<file path="src/rtl/ex_flag_stage.sv">
// EX/MEM boundary stage behind the 64-bit add/sub unit.
// Registers the adder result, destination and write-enable into MEM, keeps
// the architectural NZCV register, and resolves B.cond against flags that are
// bypassed from the instruction currently in EX, so a branch right after a
// flag-setting op needs no stall.
module ex_flag_stage #(
    parameter int WIDTH    = 64,
    parameter int REG_BITS = 5
) (
    input  logic                clk,
    input  logic                reset,
    input  logic                in_valid,
    input  logic [WIDTH-1:0]    sum,
    input  logic                of,
    input  logic                carry,
    input  logic                set_flags,
    input  logic [REG_BITS-1:0] rd,
    input  logic                reg_write,
    input  logic                stall,
    input  logic                flush,
    input  logic [3:0]          cond,
    output logic                mem_valid,
    output logic [WIDTH-1:0]    mem_result,
    output logic [REG_BITS-1:0] mem_rd,
    output logic                mem_reg_write,
    output logic [3:0]          flags,
    output logic                cond_taken
);

    // Flag bit positions within NZCV
    localparam int FN = 3;
    localparam int FZ = 2;
    localparam int FC = 1;
    localparam int FV = 0;

    logic       upd_p0;
    logic [3:0] new_flags_p0;
    logic [3:0] eff_flags_p0;

    // Evaluate an ARM condition code against an NZCV nibble.
    function automatic logic eval_cond(input logic [3:0] c, input logic [3:0] f);
        logic n, z, cy, v;
        logic r;
        n  = f[FN];
        z  = f[FZ];
        cy = f[FC];
        v  = f[FV];
        case (c)
            4'b0000: r = z;
            4'b0001: r = ~z;
            4'b0010: r = cy;
            4'b0011: r = ~cy;
            4'b0100: r = n;
            4'b0101: r = ~n;
            4'b0110: r = v;
            4'b0111: r = ~v;
            4'b1000: r = cy & ~z;
            4'b1001: r = ~(cy & ~z);
            4'b1010: r = (n == v);
            4'b1011: r = (n != v);
            4'b1100: r = ~z & (n == v);
            4'b1101: r = ~(~z & (n == v));
            default: r = 1'b1;
        endcase
        return r;
    endfunction

    // A stalled or flushed EX instruction must not touch the flags. Reset
    // deliberately does not gate this, so the bypass stays live during reset.
    assign upd_p0       = in_valid & set_flags & ~stall & ~flush;
    assign new_flags_p0 = {sum[WIDTH-1], (sum == '0), carry, of};
    assign eff_flags_p0 = upd_p0 ? new_flags_p0 : flags;
    assign cond_taken   = eval_cond(cond, eff_flags_p0);

    // ---- EX -> MEM boundary: pipeline register and NZCV register ----
    always_ff @(posedge clk) begin
        if (reset) begin
            mem_valid     <= 1'b0;
            mem_result    <= '0;
            mem_rd        <= '0;
            mem_reg_write <= 1'b0;
            flags         <= 4'b0000;
        end else begin
            if (flush) begin
                mem_valid     <= 1'b0;
                mem_result    <= '0;
                mem_rd        <= '0;
                mem_reg_write <= 1'b0;
            end else if (!stall) begin
                mem_valid     <= in_valid;
                mem_result    <= sum;
                mem_rd        <= rd;
                mem_reg_write <= reg_write & in_valid;
            end
            if (upd_p0) begin
                flags <= new_flags_p0;
            end
        end
    end

endmodule

</file>
<file path="config.mk">
export PLATFORM = ihp-sg13g2
export DESIGN_NAME = ex_flag_stage
export DESIGN_NICKNAME = d
export VERILOG_FILES = /design/src/rtl/ex_flag_stage.sv
export SDC_FILE = /design/constraint.sdc
export NUM_CORES = 1
export LEC_CHECK = 0
export BUFFER_PORTS_ARGS = -buffer_cell sg13g2_buf_2
export CORE_MARGIN = 20
export CORE_UTILIZATION = 53
export DETAILED_ROUTE_END_ITERATION = 16
export PLACE_DENSITY = 0.83
export RECOVER_POWER = 25
export SLEW_MARGIN = 10
export SYNTH_ARGS = -nofsm -noshare
export SYNTH_HDL_FRONTEND = slang
export SYNTH_SLANG_ARGS = --single-unit
</file>
<file path="constraint.sdc">
create_clock -name clk -period 3.02 [get_ports clk]
set_clock_uncertainty 0.2 [all_clocks]
set_input_delay 0.151 -clock clk [delete_from_list [all_inputs] [get_ports clk]]
set_output_delay 0.151 -clock clk [all_outputs]
set_load 0.02 [all_outputs]
</file>
# After elaboration in Yosys (flattened, before gate mapping)
# Index checks and enable logic that the tools add are counted.
# W data, S select, Z words.
# word_totals
ff_bits	75
inputBits	82
out_inout_bits	76
# classes
n_eq_ne	15
n_mux	2
bitwise	14
reduce_logical	3
# ops
operator	count
$logic_not A64 Y1	1
$eq A4 B4 Y1 const B	6
$eq A4 B3 Y1 const B	4
$pmux W1 S14	1
$eq A4 B2 Y1 const B	2
$not A1 Y1	8
$and A1 B1 Y1	6
$eq A4 B1 Y1 const B	1
$logic_not A4 Y1	1
$mux W4	1
$reduce_or A2 Y1	1
$eq A1 B1 Y1	1
$ne A1 B1 Y1	1

# Longest topological paths before layout
# logic_depth
word_depth	8
mapped_depth	7

# Least setup slack after synthesis
# No wires, ideal clock.
# synth_timing
path_kind	input -> output
start	input port stall
end	output port cond_taken
arrival_time_ps	1245
setup_slack_ps	1424
path_stages	7
cell_sequence	buf_8 > nand2b_2 > nor2_2 > mux4_1 > a221oi_1 > or4_1 > and4_1
# synth_between
elab_chain_len	8
# synth_rtl
element	line	source
start: declaration	19	input logic stall,
$not A1 Y1 *	70	assign upd_p0 = in_valid & set_flags & ~stall & ~flush;
$and A1 B1 Y1 * (2 in series)	70	
$mux W4 *	n/a	
$eq A1 B1 Y1 / $not A1 Y1 (equally long branches)	n/a	
$and A1 B1 Y1, on equally long branches	n/a	
$not A1 Y1, on equally long branches	62, 58	
$pmux W1 S14 *	48	case (c)
end: declaration	27	output logic cond_taken
# Mark *: on every way between the ends. The rest lies on a longest branch, timed or not.

# Worst setup path after layout
# layout_timing
start	input port sum[57]
end	output port cond_taken
# layout_between
elab_chain_len	6
# layout_rtl
element	line	source
start: declaration	13	input logic [WIDTH-1:0] sum,
$logic_not A64 Y1 *	71	assign new_flags_p0 = {sum[WIDTH-1], (sum == '0), carry, of};
$mux W4 *	n/a	
$not A1 Y1	n/a	
$and A1 B1 Y1, on equally long branches	n/a	
$not A1 Y1, on equally long branches	62, 58	
$pmux W1 S14 *	48	
# Marked as above.

==> results.yml <==
yosys:
  synth_top_cell_by_area: "dfrbpq_1"
  synth_area_mm2: 0.00648
  netlist.area_leader.share_pct: 56.7
  synth_ff_type: "dfrbpq_1"
  ys_ff_latch: 75
  synth.distinct_cells: 27
  netlist_instances: 382
  yosysWarnings: 1
  ys_seq_area_share_pct: 56.7
  syn_avg_cell_area_um2: 17.0
  synth.area.top_cells: "dfrbpq_1 57%, a21oi_1 10%, nand2b_1 9.9%"
global_route:
  antenna_found_initial: 0
  globalRouteOverflowTotal: 0
  grt_first_pass_wirelength_um: 29500
  grt_max_degree: 17
  grt_util_all_layers_pct: 12.0
  grt_pass1_vias: 3995
cells_and_area:
  antenna_cells: 0
  layout_commonest_cell: "buf_2"
  synthToLayoutAreaGrowth_pct: 58.5
  utilization_pct: 88.2
  multi_input_area_mm2: 0.00256
  final-seq-area_mm2: 0.00367
  nets: 811
  drive_gt1_share_pct: 19.1
  mostFrequentLayoutCells: "120 x buf_2, 87 x dlygate4sd3_1, 75 x dfrbpq_1, 75 x tiehi"
  fillers: 387
timing:
  rsz0062_at_grt: "no"
  worst_pin_slew_ns: 0.305
  setup_viol: 0
  slew_viol_final: 0
  period_minus_slack_ns: 2.31
  min_period_over_period_pct: 76.5
  hold_viol: 0
  max_slew_margin_pct: 87.8
  fin_setup_tns_ns: 0
  drv_fanout: 1
  setup_ws_ns: 0.711
  fmaxAchievable_mhz: 433
detailed_routing:
  drtIter0Drc: 429
  metal2Wirelength_um: 11000
  drc_errors: 0
  finalWirelength_um: 20000
  avgViaCountPerCell: 5.70
  firstDrtPassIters: 4
  vias: 4170
  metal4_wirelength_um: 1470
  ant_nets: 0
  wl_metal3_um: 7600
  wl_per_cell_um: 27.4
pwr:
  power_frac_comb_pct: 11.2
  peakVddDrop_v: 0.00529
  cellLeakagePower_nw: 177
  swShare_pct: 17.0
  power_w: 0.00231
  clkPwrFrac_pct: 28.7
  seqPwrFrac_pct: 60.1
  power_switching_w: 0.000394
  power.density_mw_per_mm2: 225
  internal_power_w: 0.00192
floorplanning:
  fp-row-count: 28
  core_area_mm2: 0.0116
  start_util_pct: 55.7
  die_height_um: 151
  die_x_um: 151
  dieArea_mm2: 0.0227
  taps: 0
  ios: 158
placed_design:
  place_ws_ns: 1.13
  gp_congestion: 0.592
  dp.final_hpwl_um: 13200
  io_buffers: 157
clock_network:
  cts.clk_slew.worst_paths_ns: 0.03
  insertion_delay_ns: 0.32
  cts_setup_buffers: 0
  cts_sinks: 75
  cts_buffer_depth: 2
  cts_tree: "built"
  cts_made_buffers: 17
  cts_root_buffer: "buf_4"
  cts-htree-levels: 4
critical_path:
  worstSetupPathType: "primary input to output port"
  path_cells: "dlygate4sd3_1 -> buf_2 -> nor4_1 -> nand4_1 -> nor4_2 -> a221oi_1 -> mux2_1 -> and4_1 -> buf_2"
  cp_max_fo: 4
  crit_buf_inv: 3
  crit_slowest_cell: "dlygate4sd3_1"
  critical-path-top-delay-family: "simple AND/OR/NAND/NOR gates"
  path_common_cell: "buf_2"
  cp.arrival_ns: 1.96
  required_ns: 2.67
  max_stage_delay_ns: 0.38
  worstSetupEndpointType: "output port"
  cp-start-kind: "primary input"
outcome:
  status: "complete, but fails checks"
  violations: "max-fanout violations"
hold_path:
  min_path_type: "primary input to flip-flop"
job:
  drv_cap: 0
-- registers in the layout, summed over array words and instances, names as in the netlist --
register / count
mem_valid: 1
mem_rd: 5
mem_result: 64
mem_reg_write: 1
flags: 4
-- tightest hold or removal path: stages --
cell and delay, ns:
buf_2 0.10, buf_1 0.15, nand2_1 0.06, a21oi_1 0.06
-- cell families (layout without fill, tap and decap cells) --
family | Yosys count | after routing | synth area share [%]
xor gates and xnor gates | 2 | 2 | 0.448
muxes | 7 | 7 | 2.58
DFF | 75 | 75 | 56.7
AOI/OAI and AO/OA | 82 | 82 | 11.9
buffers and inverters | 32 | 308 | 3.61
and+or+nand+nor | 183 | 183 | 24.7
other | 1 | 75 | 0.112
-- power groups by stage --
stage	combinational (W)	sequential [W]	clock [W]
after floorplan	0.0000793	0.00142	0
after global placement	0.000179	0.00140	0
after detailed placement	0.000184	0.00140	0
after CTS	0.000249	0.00139	0.000673
after global routing	0.000276	0.00139	0.000708
final	0.000259	0.00139	0.000664
-- routing by layer --
metal	GRT usage, %	share of wire (%)	up-vias
Metal3	15.6	38	230
Metal1	-	-	1984
Metal2	34.0	55	1956
Metal4	0.704	7.3	0
Metal5	0	0	-
-- final timing paths --
kind	to	cells after the start	slack, ns	start
setup / recovery	cond_taken	9	0.71	sum[57]
hold / removal	mem_result[14]	4	0.04	stall
setup reg to reg	flags[2]	4	1.49	flags[2]
hold reg to reg	mem_result[62]	2	0.10	mem_result[62]
-- synth_stat cells, types with 2 or more instances --
master / instances
nor4_1: 16
mux4_1: 2
a221oi_1: 4
o21ai_1: 3
a21oi_1: 74
xor2_1: 2
nand4_1: 5
nand2_1: 74
inv_1: 8
mux2_1: 5
buf_1: 23
nor2b_1: 3
nand2b_1: 71
and4_1: 2
dfrbpq_1: 75
nor2_1: 4
-- what timing repair did --
| item | 4_1_cts | 5_1_grt |
|---|---|---|
| resized for setup | 0 | 0 |
| hold endpoints to repair | 75 | 0 |
| hold buffers | 87 | 0 |
-- metrics by stage --
step	cells	hold slack, ns	cell area (um^2)
after floorplan	456	0.00372	7010
after global placement	623	0.0879	8490
after detailed placement	623	0.0916	8490
after CTS	732	0.00731	10300
after global routing	732	0.0541	10300
final	732	0.0353	10300
-- final cells by class --
| class | count | area share, % |
|---|---|---|
| tie | 75 | 5.30 |
| clock buffer | 17 | 3.82 |
| timing repair buffer | 278 | 29.5 |
| clock inverter | 5 | 0.265 |
| inverter | 8 | 0.424 |
| multi-input combinational | 274 | 24.9 |
| sequential | 75 | 35.8 |
No activity file was read; power rests on OpenSTA's default activity.
